File: src/rtl/mul4_score_pkg.sv
// mul4_score_pkg
//   Shared definitions for the 2x2-bit multiplier fitness scorer.
//   - LANES_DEFAULT : default lane count (width of every bit-sliced bus)
//   - state_e       : scorer FSM encoding {IDLE, SCORE, DONE}
//   - exp_prod()    : exact 4-bit product of two 2-bit unsigned operands
package mul4_score_pkg;

  localparam int LANES_DEFAULT = 16;

  typedef enum logic [1:0] {
    IDLE  = 2'd0,
    SCORE = 2'd1,
    DONE  = 2'd2
  } state_e;

  // 3*3 = 9 is the largest product, so four bits hold it without truncation.
  function automatic logic [3:0] exp_prod(input logic [1:0] a, input logic [1:0] b);
    return {2'b00, a} * {2'b00, b};
  endfunction

endpackage

File: src/rtl/mul4_lane_cmp.sv
// mul4_lane_cmp
//   Combinational scorer for a single lane: compares a candidate 4-bit product
//   against the exact product of the lane's operands.
//   Ports:
//     a, b       in  2  lane operands
//     y          in  4  candidate product
//     match_cnt  out 3  number of candidate bits equal to the exact product (0..4)
//     exact      out 1  all four bits match
module mul4_lane_cmp
  import mul4_score_pkg::*;
(
  input  logic [1:0] a,
  input  logic [1:0] b,
  input  logic [3:0] y,
  output logic [2:0] match_cnt,
  output logic       exact
);

  logic [3:0] agree;

  assign agree     = ~(exp_prod(a, b) ^ y);
  assign match_cnt = 3'(agree[0]) + 3'(agree[1]) + 3'(agree[2]) + 3'(agree[3]);
  assign exact     = &agree;

endmodule

File: src/rtl/mul4_fitness_scorer.sv
// mul4_fitness_scorer
//   Captures one bit-sliced operand/result vector set, walks its lanes
//   LANES_PER_CYCLE at a time, and reports a fitness record over valid/ready.
//   Lane i: a = {a1[i],a0[i]}, b = {b1[i],b0[i]}, y = {y3[i],y2[i],y1[i],y0[i]}.
//
//   Ports:
//     clk, rst             clock; asynchronous active-high reset
//     in_valid / in_ready  vector-set handshake (accepted only in IDLE)
//     a1,a0,b1,b0          bit-sliced operands, LANES wide
//     y3,y2,y1,y0          bit-sliced candidate product, LANES wide
//     out_valid/out_ready  fitness-record handshake (out_ready only matters in DONE)
//     bits_ok              product bits matching the exact product (0..4*LANES)
//     lanes_ok             lanes whose whole product is exact (0..LANES)
//     perfect              bits_ok == 4*LANES
//     mismatch_mask        (only with MUL4_SCORER_MISMATCH_MASK_EN) bit i set when lane i
//                          is not exact
//
//   State | Meaning
//   ------+----------------------------------------------------------
//   IDLE  | ready for a vector set; last record stays on the outputs
//   SCORE | scoring one lane group per cycle from the captured copy
//   DONE  | record valid and frozen until out_ready
module mul4_fitness_scorer
  import mul4_score_pkg::*;
#(
  parameter int LANES           = LANES_DEFAULT,
  parameter int LANES_PER_CYCLE = 1
) (
  input  logic                           clk,
  input  logic                           rst,
  input  logic                           in_valid,
  output logic                           in_ready,
  input  logic [LANES-1:0]               a1,
  input  logic [LANES-1:0]               a0,
  input  logic [LANES-1:0]               b1,
  input  logic [LANES-1:0]               b0,
  input  logic [LANES-1:0]               y3,
  input  logic [LANES-1:0]               y2,
  input  logic [LANES-1:0]               y1,
  input  logic [LANES-1:0]               y0,
  output logic                           out_valid,
  input  logic                           out_ready,
  output logic [$clog2(4*LANES+1)-1:0]   bits_ok,
  output logic [$clog2(LANES+1)-1:0]     lanes_ok,
  output logic                           perfect
`ifdef MUL4_SCORER_MISMATCH_MASK_EN
  ,
  output logic [LANES-1:0]               mismatch_mask
`endif
);

  localparam int BITS_W   = $clog2(4*LANES+1);
  localparam int LANE_W   = $clog2(LANES+1);
  localparam int IDX_W    = (LANES > 1) ? $clog2(LANES) : 1;
  localparam int LAST_IDX = LANES - LANES_PER_CYCLE;

  localparam logic [1:0] S_IDLE  = IDLE;
  localparam logic [1:0] S_SCORE = SCORE;
  localparam logic [1:0] S_DONE  = DONE;

  generate
    if (LANES_PER_CYCLE < 1 || (LANES % LANES_PER_CYCLE) != 0) begin : g_bad_cfg
      $error("mul4_fitness_scorer: LANES_PER_CYCLE must divide LANES");
    end
  endgenerate

  logic [1:0]       state;
  logic [IDX_W-1:0] lane_idx;
  logic [LANES-1:0] cap_a1, cap_a0, cap_b1, cap_b0;
  logic [LANES-1:0] cap_y3, cap_y2, cap_y1, cap_y0;

  logic [IDX_W-1:0] grp_idx   [LANES_PER_CYCLE];
  logic [2:0]       grp_match [LANES_PER_CYCLE];
  logic             grp_exact [LANES_PER_CYCLE];
  logic [BITS_W-1:0] grp_bits;
  logic [LANE_W-1:0] grp_lanes;

  generate
    for (genvar g = 0; g < LANES_PER_CYCLE; g++) begin : g_lane
      assign grp_idx[g] = lane_idx + IDX_W'(g);

      mul4_lane_cmp u_cmp (
        .a         ({cap_a1[grp_idx[g]], cap_a0[grp_idx[g]]}),
        .b         ({cap_b1[grp_idx[g]], cap_b0[grp_idx[g]]}),
        .y         ({cap_y3[grp_idx[g]], cap_y2[grp_idx[g]],
                     cap_y1[grp_idx[g]], cap_y0[grp_idx[g]]}),
        .match_cnt (grp_match[g]),
        .exact     (grp_exact[g])
      );
    end
  endgenerate

  always_comb begin
    grp_bits  = '0;
    grp_lanes = '0;
    for (int k = 0; k < LANES_PER_CYCLE; k++) begin
      grp_bits  = grp_bits + BITS_W'(grp_match[k]);
      grp_lanes = grp_lanes + LANE_W'(grp_exact[k]);
    end
  end

  assign in_ready  = (state == S_IDLE);
  assign out_valid = (state == S_DONE);
  assign perfect   = (bits_ok == BITS_W'(4*LANES));

`ifdef MUL4_SCORER_MISMATCH_MASK_EN
  always_ff @(posedge clk or posedge rst) begin
    if (rst) begin
      mismatch_mask <= '0;
    end else if (state == S_IDLE && in_valid) begin
      mismatch_mask <= '0;
    end else if (state == S_SCORE) begin
      for (int k = 0; k < LANES_PER_CYCLE; k++) begin
        mismatch_mask[grp_idx[k]] <= ~grp_exact[k];
      end
    end
  end
`endif

  always_ff @(posedge clk or posedge rst) begin
    if (rst) begin
      state    <= S_IDLE;
      lane_idx <= '0;
      bits_ok  <= '0;
      lanes_ok <= '0;
      cap_a1   <= '0;
      cap_a0   <= '0;
      cap_b1   <= '0;
      cap_b0   <= '0;
      cap_y3   <= '0;
      cap_y2   <= '0;
      cap_y1   <= '0;
      cap_y0   <= '0;
    end else begin
      case (state)
        S_IDLE: begin
          if (in_valid) begin
            cap_a1   <= a1;
            cap_a0   <= a0;
            cap_b1   <= b1;
            cap_b0   <= b0;
            cap_y3   <= y3;
            cap_y2   <= y2;
            cap_y1   <= y1;
            cap_y0   <= y0;
            bits_ok  <= '0;
            lanes_ok <= '0;
            lane_idx <= '0;
            state    <= S_SCORE;
          end
        end
        S_SCORE: begin
          bits_ok  <= bits_ok + grp_bits;
          lanes_ok <= lanes_ok + grp_lanes;
          if (lane_idx == IDX_W'(LAST_IDX)) begin
            lane_idx <= '0;
            state    <= S_DONE;
          end else begin
            lane_idx <= lane_idx + IDX_W'(LANES_PER_CYCLE);
          end
        end
        S_DONE: begin
          if (out_ready) state <= S_IDLE;
        end
        default: state <= S_IDLE;
      endcase
    end
  end

endmodule

File: config.mk
export PLATFORM = ihp-sg13g2
export DESIGN_NAME = mul4_fitness_scorer
export DESIGN_NICKNAME = d
export VERILOG_FILES = /design/src/rtl/mul4_score_pkg.sv /design/src/rtl/mul4_lane_cmp.sv /design/src/rtl/mul4_fitness_scorer.sv
export SDC_FILE = /design/constraint.sdc
export NUM_CORES = 1
export LEC_CHECK = 0
export BUFFER_PORTS_ARGS = -buffer_cell sg13g2_buf_2
export CAP_MARGIN = 30
export CORE_UTILIZATION = 51
export DETAILED_ROUTE_END_ITERATION = 10
export PLACE_DENSITY = 0.76
export SLEW_MARGIN = 25
export SYNTH_ARGS = -nofsm -noshare
export SYNTH_HDL_FRONTEND = slang
export SYNTH_HIERARCHICAL = 1
export SYNTH_SLANG_ARGS = --single-unit
File: constraint.sdc
create_clock -name clk -period 2.9 [get_ports clk]
set_clock_uncertainty 0.15 [all_clocks]
set_input_delay 0.145 -clock clk [delete_from_list [all_inputs] [get_ports clk]]
set_output_delay 0.145 -clock clk [all_outputs]
set_load 0.01 [all_outputs]
# After elaboration in Yosys (flattened, before gate mapping)
# Index checks and enable logic that the tools add are counted.
# classes
add_sub_neg	6
multipliers	1
n_lt_le_gt_ge	1
n_eq_ne	7
muxes	27
bitwise	2
reduce_logical	6
# ops
operator	n
1-bit binary-select mux with 4-bit select	8
7-bit case mux with 2 select lines	1
5-bit case mux with 2 select lines	1
1-bit two-way mux	8
4-bit two-way mux	2
4-bit case mux with 2 select lines	1
7-bit by 3-bit adder with 7-bit output	1
7-bit equality test (second input constant)	1
7-bit two-way mux	1
3-bit by 1-bit adder with 3-bit output	2
2-bit two-way mux	3
2-bit case mux with 3 select lines	1
5-bit by 1-bit adder with 5-bit output	1
4-bit by 5-bit < comparator with 1-bit output (second input constant)	1
5-bit two-way mux	1
4-bit by 1-bit adder with 4-bit output (second input constant)	1
4-bit equality test (second input constant)	1
2-bit by 2-bit multiplier with 4-bit output	1
2-bit != test (second input constant)	2
4-bit inverter	1
2-bit AND reduction	2
4-bit AND reduction	1
4-bit XOR	1
3-bit AND reduction	1
other kinds (6)	6
# word_totals
ff_bits	146
inputBits	132
out_inout_bits	15
elab_cells	62

# Longest topological paths before layout
# Gate-level depths: netlist of run 1.
# logic_depth
word_depth	10
depth_mapped	16
ltp_nobuf	13

# Cells and area by module
# The synthesis of run 1 kept the hierarchy.
# modules_own_cells
mod	n_inst	cells_each	area_per_inst_um2	seq_area_each_um2
mul4_fitness_scorer	1	445	12729.6	7152.4
mul4_lane_cmp	1	41	419.0	0.0

# Worst setup path after synthesis of run 1
# Ideal clock, no wire load.
# synth_timing
path_type	reg-to-reg
startpoint	register lane_idx[1]
endpoint	register bits_ok[6]
setup_ns	0.122
arrival_time_ns	2.086
required_ns	2.628
path_slack_ns	0.542
path_stages_with_launch	15
path_buffers	3
synth_period_minus_slack_ns	2.358
cell_sequence	dfrbpq_1 -> buf_4 -> buf_4 -> mux4_1 -> mux4_1 -> and2_1 -> o21ai_1 -> nand2_1 -> xnor2_1 -> xnor2_1 -> a21o_1 -> a221oi_1 -> buf_2 -> nor3_1 -> mux2_1
# synth_lines
item	line_no	rtl
from (decl)	mul4_fitness_scorer.sv:68	logic [IDX_W-1:0] lane_idx;
from (signal assigned)	mul4_fitness_scorer.sv:159	lane_idx <= lane_idx + IDX_W'(LANES_PER_CYCLE);
to (signal assigned)	mul4_fitness_scorer.sv:153	bits_ok <= bits_ok + grp_bits;
to (decl)	mul4_fitness_scorer.sv:43	output logic [$clog2(4*LANES+1)-1:0] bits_ok,

==> results of run 1 <==
worst max-delay path, stage by stage (launching register included):
cell and delay [ns]:
dfrbpq_1 0.27, buf_4 0.18, buf_2 0.17, mux4_1 0.17
mux4_1 0.29, and2_1 0.11, o21ai_1 0.15, nand2_1 0.11
xnor2_1 0.11, xnor2_1 0.21, a21o_1 0.17, a221oi_1 0.07
buf_2 0.14, nor3_1 0.15, mux2_1 0.19
cells by family (layout without fill, tap and decap cells):
kind of cell	after synthesis	in the layout
AOI/OAI and AO/OA	35	35
xor gates and xnor gates	12	12
muxes	175	175
and+or+nand+nor	74	74
DFF	146	146
buffers and inverters	44	422
layer usage:
layer | routed length (um) | vias to the layer above | global-route usage [%]
Metal1 | - | 2702 | -
Metal2 | 16900 | 2535 | 27.7
Metal3 | 11500 | 80 | 14.4
Metal4 | 560 | 0 | 0.231
Metal5 | 0 | - | 0
Yosys cell counts, drive strengths merged:
cell	number
a21o	4
a21oi	10
a221oi	1
a22oi	8
and2	7
and3	1
and4	2
buf	32
dfrbpq	146
inv	12
mux2	137
mux4	38
nand2	11
nand2b	4
nand3	10
nand4	2
nor2	19
nor2b	4
nor3	3
nor4	2
o21ai	12
or2	3
or3	4
or4	2
xnor2	8
xor2	4
power by group through the flow:
| stage | Sequential, W | Combinational [W] | Clock, W |
|---|---|---|---|
| after detailed placement | 0.00456 | 0.00371 | 0 |
| after floorplan | 0.00439 | 0.00330 | 0 |
| after CTS | 0.00454 | 0.00386 | 0.00239 |
| after global placement | 0.00454 | 0.00359 | 0 |
| final | 0.00454 | 0.00396 | 0.00237 |
| after global routing | 0.00463 | 0.00427 | 0.00249 |
layout make-up:
type                    count  area, um2
fillers                   986       7410
multi-input cells         296       5150
clock buffers              49       1500
flip-flops and latches    146       7150
repair buffers            347       4020
clock inverters            14       76.2
inverters                  12       67.1
path summary, 6_finish.rpt:
check	endpoint	slack (ns)	cells past startpoint	start
setup / recovery	bits_ok[6]$_DFFE_PP0P_	0.16	14	lane_idx[1]$_DFFE_PP0P_
hold / removal	cap_a0[9]$_DFFE_PP0P_	0.09	3	rst
setup reg to reg	bits_ok[6]$_DFFE_PP0P_	0.16	14	lane_idx[1]$_DFFE_PP0P_
hold reg to reg	cap_a1[10]$_DFFE_PP0P_	0.17	1	cap_a1[10]$_DFFE_PP0P_
max in group asynchronous	cap_y2[13]$_DFFE_PP0P_	1.88	5	rst
min in group clk	cap_a1[10]$_DFFE_PP0P_	0.17	1	cap_a1[10]$_DFFE_PP0P_
state kept, by name, indices dropped and copies added (netlist names), 5 cells and up:
| name | cells |
|---|---|
| bits_ok | 7 |
| cap_a0 | 16 |
| cap_a1 | 16 |
| cap_b0 | 16 |
| cap_b1 | 16 |
| cap_y0 | 16 |
| cap_y1 | 16 |
| cap_y2 | 16 |
| cap_y3 | 16 |
| lanes_ok | 5 |
through the flow:
| step | setup TNS, ns | std cells |
|---|---|---|
| global placement | 0 | 669 |
| finish | 0 | 864 |
| CTS | 0 | 862 |
| global route | -0.0457 | 864 |
| detailed placement | 0 | 669 |
| floorplan | 0 | 486 |
what timing repair did:
| item | 4_1_cts | 5_1_grt |
|---|---|---|
| resized for setup | 0 | 6 |
| setup buffers | 0 | 2 |
| hold buffers | 130 | 0 |
| endpoints found under the setup margin | 0 | 4 |
| hold endpoints to repair | 134 | 0 |
==> results by group, run 1 <==
Power
  – Clock Power Share: between 20% and 30%
  – Cell-internal power: slightly above 0.008 W
  – Pwr per Cell Area: about 610 nW/um2
  – P_leak: roughly 650 nW
  – Psw: about 0.0028 W
  – Comb power frac: 36.4%
  – Pwr Total: between 0.01 and 0.015 W
  – Switching part of the total power: 26.0%
  – Peak supply drop: around 8.4 mV
  – Flop pwr share: between 40% and 50%

Route
  – Per-cell routed wire length: approximately 34 um
  – Vias: roughly 5300
  – DR vias/cell: around 6.2
  – Drt pass-1 iters: 4
  – Total wire length: around 29000 um
  – Drt initial violations: roughly 380
  – DR DRC count: 0
  – Routed Antenna Nets: 0

Logic synthesis
  – Synth cell types: 35
  – Xor and xnor area share after synthesis: 1.32%
  – Syn. warnings: 4
  – Compound-Gate Fraction of Synth Area: 2.67%
  – Post-synthesis mux area share: about 30%
  – Area leader, netlist: dfrbpq_1
  – Largest family of logic cells by synthesized area: multiplexers
  – Post-synthesis sequential area ratio: between 50% and 60%
  – Synth top area share: between 50% and 60%
  – Seq cells post-synth: 146
  – Synth Area per Inst: between 20 and 30 um2
  – Simple-Gate Fraction of Synth Area: around 5.2%
  – Synth top area cells: dfrbpq_1 54%, mux2_1 19%, mux4_1 11%
  – Synth Instances: between 400 and 500
  – Post-synthesis instance area: roughly 13000 um2
  – Synth Net Count: just over 600

Clock network
  – CTS tree: done
  – Htree depth: 5
  – Clock Tree Root: buf_8
  – Clock tree sinks: 146
  – Worst-Skew Late Latency: 0.37 ns
  – Clk buf depth: 3
  – Worst-path clk slew: 0.03 ns
  – Cts bufs inserted: slightly below 50

STA
  – Max-fanout violation count: 1
  – Crit share post-route: about 95%
  – # setup viols final: 0
  – Period minus WS final: roughly 2.7 ns
  – Fin worst setup slack: ~0.16 ns
  – Worst rel slew slack: 87.0%
  – Final Hold Fails: 0
  – Worst Tran Pin Value: about 0.32 ns
  – Max Clk Rate: ~0.36 GHz
  – Worst Hold Margin: about 0.09 ns
  – Final Max Tran Viols: 0

Layout
  – Layout area overhead: 36.6%
  – Antenna diodes: 0
  – Fin area: ~18000 um2
  – Fin util: 70.8%
  – Post-layout nets: around 980
  – Commonest cells after routing, fill and taps aside: 151 x buf_2, 146 x dfrbpq_1, 137 x mux2_1
  – Proportion of layout cells with a drive suffix above 1: about 25%
  – Leading cell type in the layout, fill and taps excluded: buf_2

Placed design
  – Area after DPL: between 10000 and 15000 um2
  – Port Buffer Count: between 100 and 150
  – Gpl congestion: 0.569
  – DP HPWL: 19300 um
  – Pre-CTS setup slack: between 0.06 and 0.07 ns

Status
  – Status: finished, violations left
  – Failing checks: fanout limit

Worst hold path
  – Worst min path class: primary input to async pin

Setup path
  – Worst-path fanout max: 8
  – Critical path type: register to register
  – Worst setup SP type: register
  – Req. time, crit path: about 3.0 ns
  – CP Capture Type: register
  – CP arrival: between 2 and 3 ns

Die
  – Total I/O pin count: ~150
  – CORE AREA: 25400 um2
  – Die width: between 150 and 200 um
  – TAP cells: 0
  – Starting Density: between 50% and 60%
  – # rows: 42
  – Die footprint: 38200 um2
  – Die height: slightly below 200 um

GRT
  – GRT overflow: 0
  – Total GRT Usage: 10.2%
  – Vias in the first global route: about 6000
  – Largest net degree at the start of global routing: 17
  – Initial antenna violation count: 0
  – First-pass GRT wire length: about 44000 um

Flow run
  – MaxCap Viol Count: 0
(Power assumes the default switching activity.)
==> inputs of run 2 (changes only) <==
Settings changed: CORE_UTILIZATION 51 to 40, PLACE_DENSITY 0.76 to 0.61.
==> run 2 against run 1 <==
The flow still finishes with violations (fanout limit). Register-to-register slack improved by 0.07 ns. Sequential cell count unchanged. Largest power group unchanged. Critical path depth decreased by 1. Die area increased by 22%. Clock power about the same.
==> results by group, run 2 (synthesis results as in run 1) <==
Status
  – Status: finished, violations left
  – Failing checks: fanout limit

GRT
  – Total GRT Usage: under 10%
  – Initial antenna violation count: 0
  – Metal3 GRT Util: a little over an eighth
  – Largest net degree at the start of global routing: 17
  – GR Util Metal2: 19.4%
  – GRT overflow: 0
  – GR peak layer: Metal2
  – First-pass GRT wire length: between 40000 and 50000 um
  – Routing usage on Metal4: 0%
  – Vias in the first global route: 5787

Power
  – Peak supply drop: between 9 and 10 mV
  – P_leak: 1070 nW
  – Pwr per Cell Area: between 600 and 700 nW/um2
  – Pwr Total: approximately 0.011 W

Clock network
  – Worst-Skew Late Latency: 0.37 ns
  – Worst-path clk slew: ~0.030 ns
  – Clock tree sinks: between 100 and 150
  – Cts bufs inserted: a little under 50
  – Clk buf depth: 3
  – Htree depth: 5
  – Clock Tree Root: buf_8
  – CTS tree: done

Route
  – DR vias/cell: about 6.0
  – Vias: about 5200
  – Per-cell routed wire length: about 32 um
  – Total wire length: 27900 um
  – Drt pass-1 iters: 4
  – DR DRC count: 0
  – Drt initial violations: 238
  – Routed Antenna Nets: 0

Setup path
  – Crit path top cell by count: buf_2
  – Reg2reg end: bits_ok[6]$_DFFE_PP0P_
  – Worst setup SP type: register
  – Worst R2R Setup Slack: around 0.23 ns
  – Critical Path Start: lane_idx[2]$_DFFE_PP0P_
  – CP arrival: about 2.8 ns
  – FF-to-FF path depth: 13
  – Reg-to-Reg Start: lane_idx[2]$_DFFE_PP0P_
  – Worst-path fanout max: 8
  – Crit-path max cell delay: 0.33 ns
  – CP Capture Type: register
  – Critical path type: register to register
  – Crit path max-delay cell type: mux4_1
  – Req. time, crit path: around 3 ns
  – Critical-path cell list: buf_2 -> buf_2 -> mux4_1 -> and2_1 -> o21ai_1 -> nand2_1 -> xnor2_1 -> xnor2_1 -> a21o_1 -> a221oi_1 -> buf_2 -> nor3_1 -> mux2_1

Placed design
  – DP HPWL: 20400 um
  – Area after DPL: around 14000 um2
  – Port Buffer Count: between 100 and 150
  – Gpl congestion: between 0.5 and 0.6

Die
  – CORE AREA: roughly 32000 um2
  – Total I/O pin count: 147
  – Die width: 216 um
  – Die height: ~220 um
  – # rows: 47
  – Starting Density: 40.9%
  – Die footprint: 46800 um2
  – TAP cells: 0

Layout
  – Commonest cells after routing, fill and taps aside: 156 x buf_2, 146 x dfrbpq_1, 137 x mux2_1
  – # fillers: between 1500 and 2000
  – Post-layout nets: around 990
  – Multi-input gate area in the final layout: between 5000 and 6000 um2
  – Leading cell type in the layout, fill and taps excluded: buf_2
  – Antenna diodes: 0
  – Proportion of layout cells with a drive suffix above 1: approximately 25%
  – Reg area: 7150 um2
  – Layout area overhead: 36.8%
  – Fin area: 18000 um2

STA
  – Final Hold Fails: 0
  – Final Max Tran Viols: 0
  – Crit share post-route: between 90% and 100%
  – Max-fanout violation count: 1
  – RSZ-0062 raised after global routing: false
  – Worst Tran Pin Value: between 0.3 and 0.4 ns
  – # setup viols final: 0
  – Worst rel slew slack: 87.9%
  – Period minus WS final: roughly 2.7 ns
  – Setup TNS Final: 0 ns
  – Worst Hold Margin: between 0.15 and 0.2 ns
  – Max Clk Rate: between 0.3 and 0.4 GHz

Worst hold path
  – HP Start: lanes_ok[4]$_DFFE_PP0P_
  – Hold path cells: 1
  – Hold EP: lanes_ok[4]$_DFFE_PP0P_
  – Worst min path class: register to register

Flow run
  – MaxCap Viol Count: 0
[run 2: cell types whose count changed in the layout (fill, tap and decap cells not counted)]
| cell | before | now |
|---|---|---|
| a21oi_1 | 9 | 10 |
| buf_1 | 61 | 58 |
| a21oi_2 | 1 | 0 |
| buf_2 | 151 | 156 |
| dlygate4sd3_1 | 130 | 131 |
| buf_8 | 34 | 33 |
| buf_4 | 4 | 5 |
[run 2: critical path: cells and delay by family, from the launching register on]
family	cells	cell delay, ns
muxes	2	0.51
DFF	1	0.30
AOI/OAI and AO/OA	3	0.40
xor gates and xnor gates	2	0.32
buffers and inverters	3	0.51
and+or+nand+nor	3	0.35
[run 2: repair_timing]
item | 4_1_cts | 5_1_grt
gates resized for setup | 0 | 3
hold endpoints to repair | 133 | 1
hold buffers | 130 | 1
endpoints found under the setup margin | 0 | 2
setup buffers | 0 | 1
[run 2: how the worst max path moves through the flow]
stage                             end  slack [ns]  cells after the start
6_report       bits_ok[6]$_DFFE_PP0P_        0.23                     13
2_1_floorplan  bits_ok[6]$_DFFE_PP0P_        0.54                     14
3_5_place_dp   bits_ok[6]$_DFFE_PP0P_        0.18                     14
4_1_cts        bits_ok[6]$_DFFE_PP0P_        0.17                     14
5_1_grt        bits_ok[6]$_DFFE_PP0P_        0.03                     14
3_3_place_gp   bits_ok[6]$_DFFE_PP0P_        0.25                     14
[run 2: where the power goes]
part | internal, W | switching, W
logic | 0.00227 | 0.00167
registers | 0.00413 | 0.000411
clock network | 0.00165 | 0.000718
total | 0.00805 | 0.00280
[run 2: routing by layer]
metal   routed length, um  vias up
Metal1                  -     2704
Metal2              14800     2457
Metal3              12700       66
Metal4                409        2
Metal5                  3        -
[run 2: stage by stage]
| step | cells | util, % | setup slack (ns) |
|---|---|---|---|
| 2_1_floorplan | 486 | - | 0.542 |
| 3_3_place_gp | 672 | 44.3 | 0.251 |
| 3_5_place_dp | 672 | 44.3 | 0.183 |
| 4_1_cts | 865 | 55.9 | 0.168 |
| 5_1_grt | 867 | 56.0 | 0.0307 |
| 6_report | 867 | 56.0 | 0.232 |
[run 2: final cells by class]
| class | instances | share of cell area (%) |
|---|---|---|
| multi-input cells | 296 | 28.6 |
| flip-flops and latches | 146 | 39.8 |
| clock buffers | 49 | 8.36 |
| repair buffers | 350 | 22.5 |
| inverters | 12 | 0.373 |
| clock inverters | 14 | 0.424 |
==> inputs of run 3 (changes only) <==
Settings changed: SETUP_SLACK_MARGIN set to 0.4.
==> run 3 against run 2 <==
The run still ends with fanout limit unresolved. Critical path depth increased by 2. Sequential cell count unchanged. Die area stayed put. Count of clock-buffer cells in the layout unchanged. Worst setup slack better by 0.21 ns. Wire length is 1.4% higher. Critical endpoint unchanged. Largest cell class unchanged.
==> results by group, run 3 (synthesis results as in run 1) <==
Clock network
  – Clock tree sinks: between 100 and 150
  – Clk buf depth: 3
  – Cts bufs inserted: 49
  – Worst-path clk slew: approximately 0.030 ns
  – CTS tree: done
  – Clock Tree Root: buf_8
  – Worst-Skew Late Latency: 0.37 ns
  – Htree depth: 5

Setup path
  – Worst-path fanout max: 6
  – Reg-to-Reg Start: lane_idx[0]$_DFFE_PP0P_
  – CP arrival: roughly 2.6 ns
  – Crit path max-delay cell type: mux4_1
  – Critical Path Start: lane_idx[0]$_DFFE_PP0P_
  – Reg2reg end: bits_ok[6]$_DFFE_PP0P_
  – Req. time, crit path: roughly 3 ns
  – Critical path type: register to register
  – Crit-path max cell delay: approximately 0.21 ns
  – Worst setup SP type: register
  – Worst R2R Setup Slack: roughly 0.45 ns
  – CP Capture Type: register
  – Critical-path cell list: buf_8 -> buf_8 -> mux4_1 -> mux4_1 -> buf_1 -> nand4_1 -> xor2_1 -> nand3_1 -> buf_2 -> mux2_2 -> a21o_1 -> a221oi_1 -> buf_2 -> nor3_2 -> mux2_1
  – FF-to-FF path depth: 15

STA
  – # setup viols final: 0
  – Setup TNS Final: 0 ns
  – Crit share post-route: between 80% and 90%
  – Max-fanout violation count: 1
  – Final Max Tran Viols: 0
  – Worst Tran Pin Value: ~0.24 ns
  – RSZ-0062 raised after global routing: true
  – Final Hold Fails: 0
  – Period minus WS final: approximately 2.5 ns
  – Worst rel slew slack: about nine tenths
  – Max Clk Rate: just over 0.4 GHz

Die
  – Die footprint: around 47000 um2
  – Starting Density: 40.9%
  – Total I/O pin count: 147
  – Die width: 216 um
  – # rows: 47
  – TAP cells: 0
  – CORE AREA: about 32000 um2
  – Die height: ~220 um

Layout
  – Layout area overhead: 38.5%
  – Antenna diodes: 0
  – Leading cell type in the layout, fill and taps excluded: buf_2
  – Commonest cells after routing, fill and taps aside: 157 x buf_2, 143 x dfrbpq_1, 136 x mux2_1
  – Post-layout nets: ~1000
  – Proportion of layout cells with a drive suffix above 1: between 20% and 30%

GRT
  – First-pass GRT wire length: around 43000 um
  – Vias in the first global route: about 5800
  – GRT overflow: 0
  – Initial antenna violation count: 0
  – Largest net degree at the start of global routing: 17
  – Total GRT Usage: under 10%

Worst hold path
  – HP Start: lanes_ok[4]$_DFFE_PP0P_
  – Hold EP: lanes_ok[4]$_DFFE_PP0P_
  – Hold path cells: 1
  – Worst min path class: register to register

Placed design
  – DP HPWL: ~20000 um
  – Port Buffer Count: between 100 and 150
  – Gpl congestion: about 0.6

Route
  – Per-cell routed wire length: approximately 32 um
  – Drt pass-1 iters: 4
  – DR vias/cell: between 6 and 7
  – Metal3 Wirelength: around 13000 um
  – Routed Antenna Nets: 0
  – Wl on Metal2: around 15000 um
  – Metal4 routed WL: 513 um
  – DR DRC count: 0
  – Drt initial violations: 264
  – Vias: between 5000 and 6000
  – Total wire length: 28300 um

Status
  – Status: finished, violations left
  – Failing checks: fanout limit

Flow run
  – MaxCap Viol Count: 0
==> run 3: cell count changes in the layout (fill, tap and decap cells not counted), moves of 2 or more <==
cell | before | now
buf_8 | 33 | 38
dfrbpq_2 | 0 | 3
dfrbpq_1 | 146 | 143
buf_4 | 5 | 7
buf_1 | 58 | 62
a21oi_1 | 10 | 8
a21oi_2 | 0 | 2
==> run 3: area by class of cell <==
class | count | area [um2]
clock inverters | 14 | 76.2
inverters | 12 | 67.1
multi-input cells | 296 | 5180
flip-flops and latches | 146 | 7160
repair buffers | 362 | 4230
fillers | 1551 | 13900
clock buffers | 49 | 1500
==> run 3: metrics by stage <==
step                hold slack, ns  worst slack (ns)  area (um2)  instances  util [%]
floorplan                    0.120             0.542       13200        486         -
finish                       0.152             0.446       18200        879      56.7
global placement             0.138             0.251       14300        672      44.3
detailed placement           0.144             0.183       14300        672      44.3
CTS                        0.00643             0.423       18100        875      56.4
global route                 0.153             0.294       18200        879      56.7
==> run 3: worst max-delay path by stage <==
stage / endpoint / slack, ns / cells after the start
after floorplan: bits_ok[6]$_DFFE_PP0P_ / 0.54 / 14
after global placement: bits_ok[6]$_DFFE_PP0P_ / 0.25 / 14
after global routing: bits_ok[6]$_DFFE_PP0P_ / 0.29 / 15
final: bits_ok[6]$_DFFE_PP0P_ / 0.45 / 15
after detailed placement: bits_ok[6]$_DFFE_PP0P_ / 0.18 / 14
after CTS: lanes_ok[2]$_DFFE_PP0P_ / 0.42 / 15
==> run 3: worst max-delay path, delay by kind of cell, from the launching register on <==
family          cells  cell delay, ns
mux                 4            0.69
xor+xnor            1            0.16
compound gates      2            0.27
simple gates        3            0.34
flops               1            0.20
buf+inv             5            0.53
==> run 3: metal layers <==
metal	track usage [%]	vias to the layer above	part of all wire, %
Metal3	13.1	71	45
Metal1	-	2730	-
Metal4	0	3	1.8
Metal5	0	-	0.032
Metal2	19.7	2490	53
==> run 3: what timing repair did <==
item	CTS	global route
setup buffers	10	3
setup endpoints to repair	9	10
pin swaps	4	7
endpoints found under the hold margin	133	1
resized for setup	21	8
hold buffers	130	1
Power of run 3 is not shown: default switching activity piles up to over one toggle a cycle in this logic, so the estimate is an artifact.
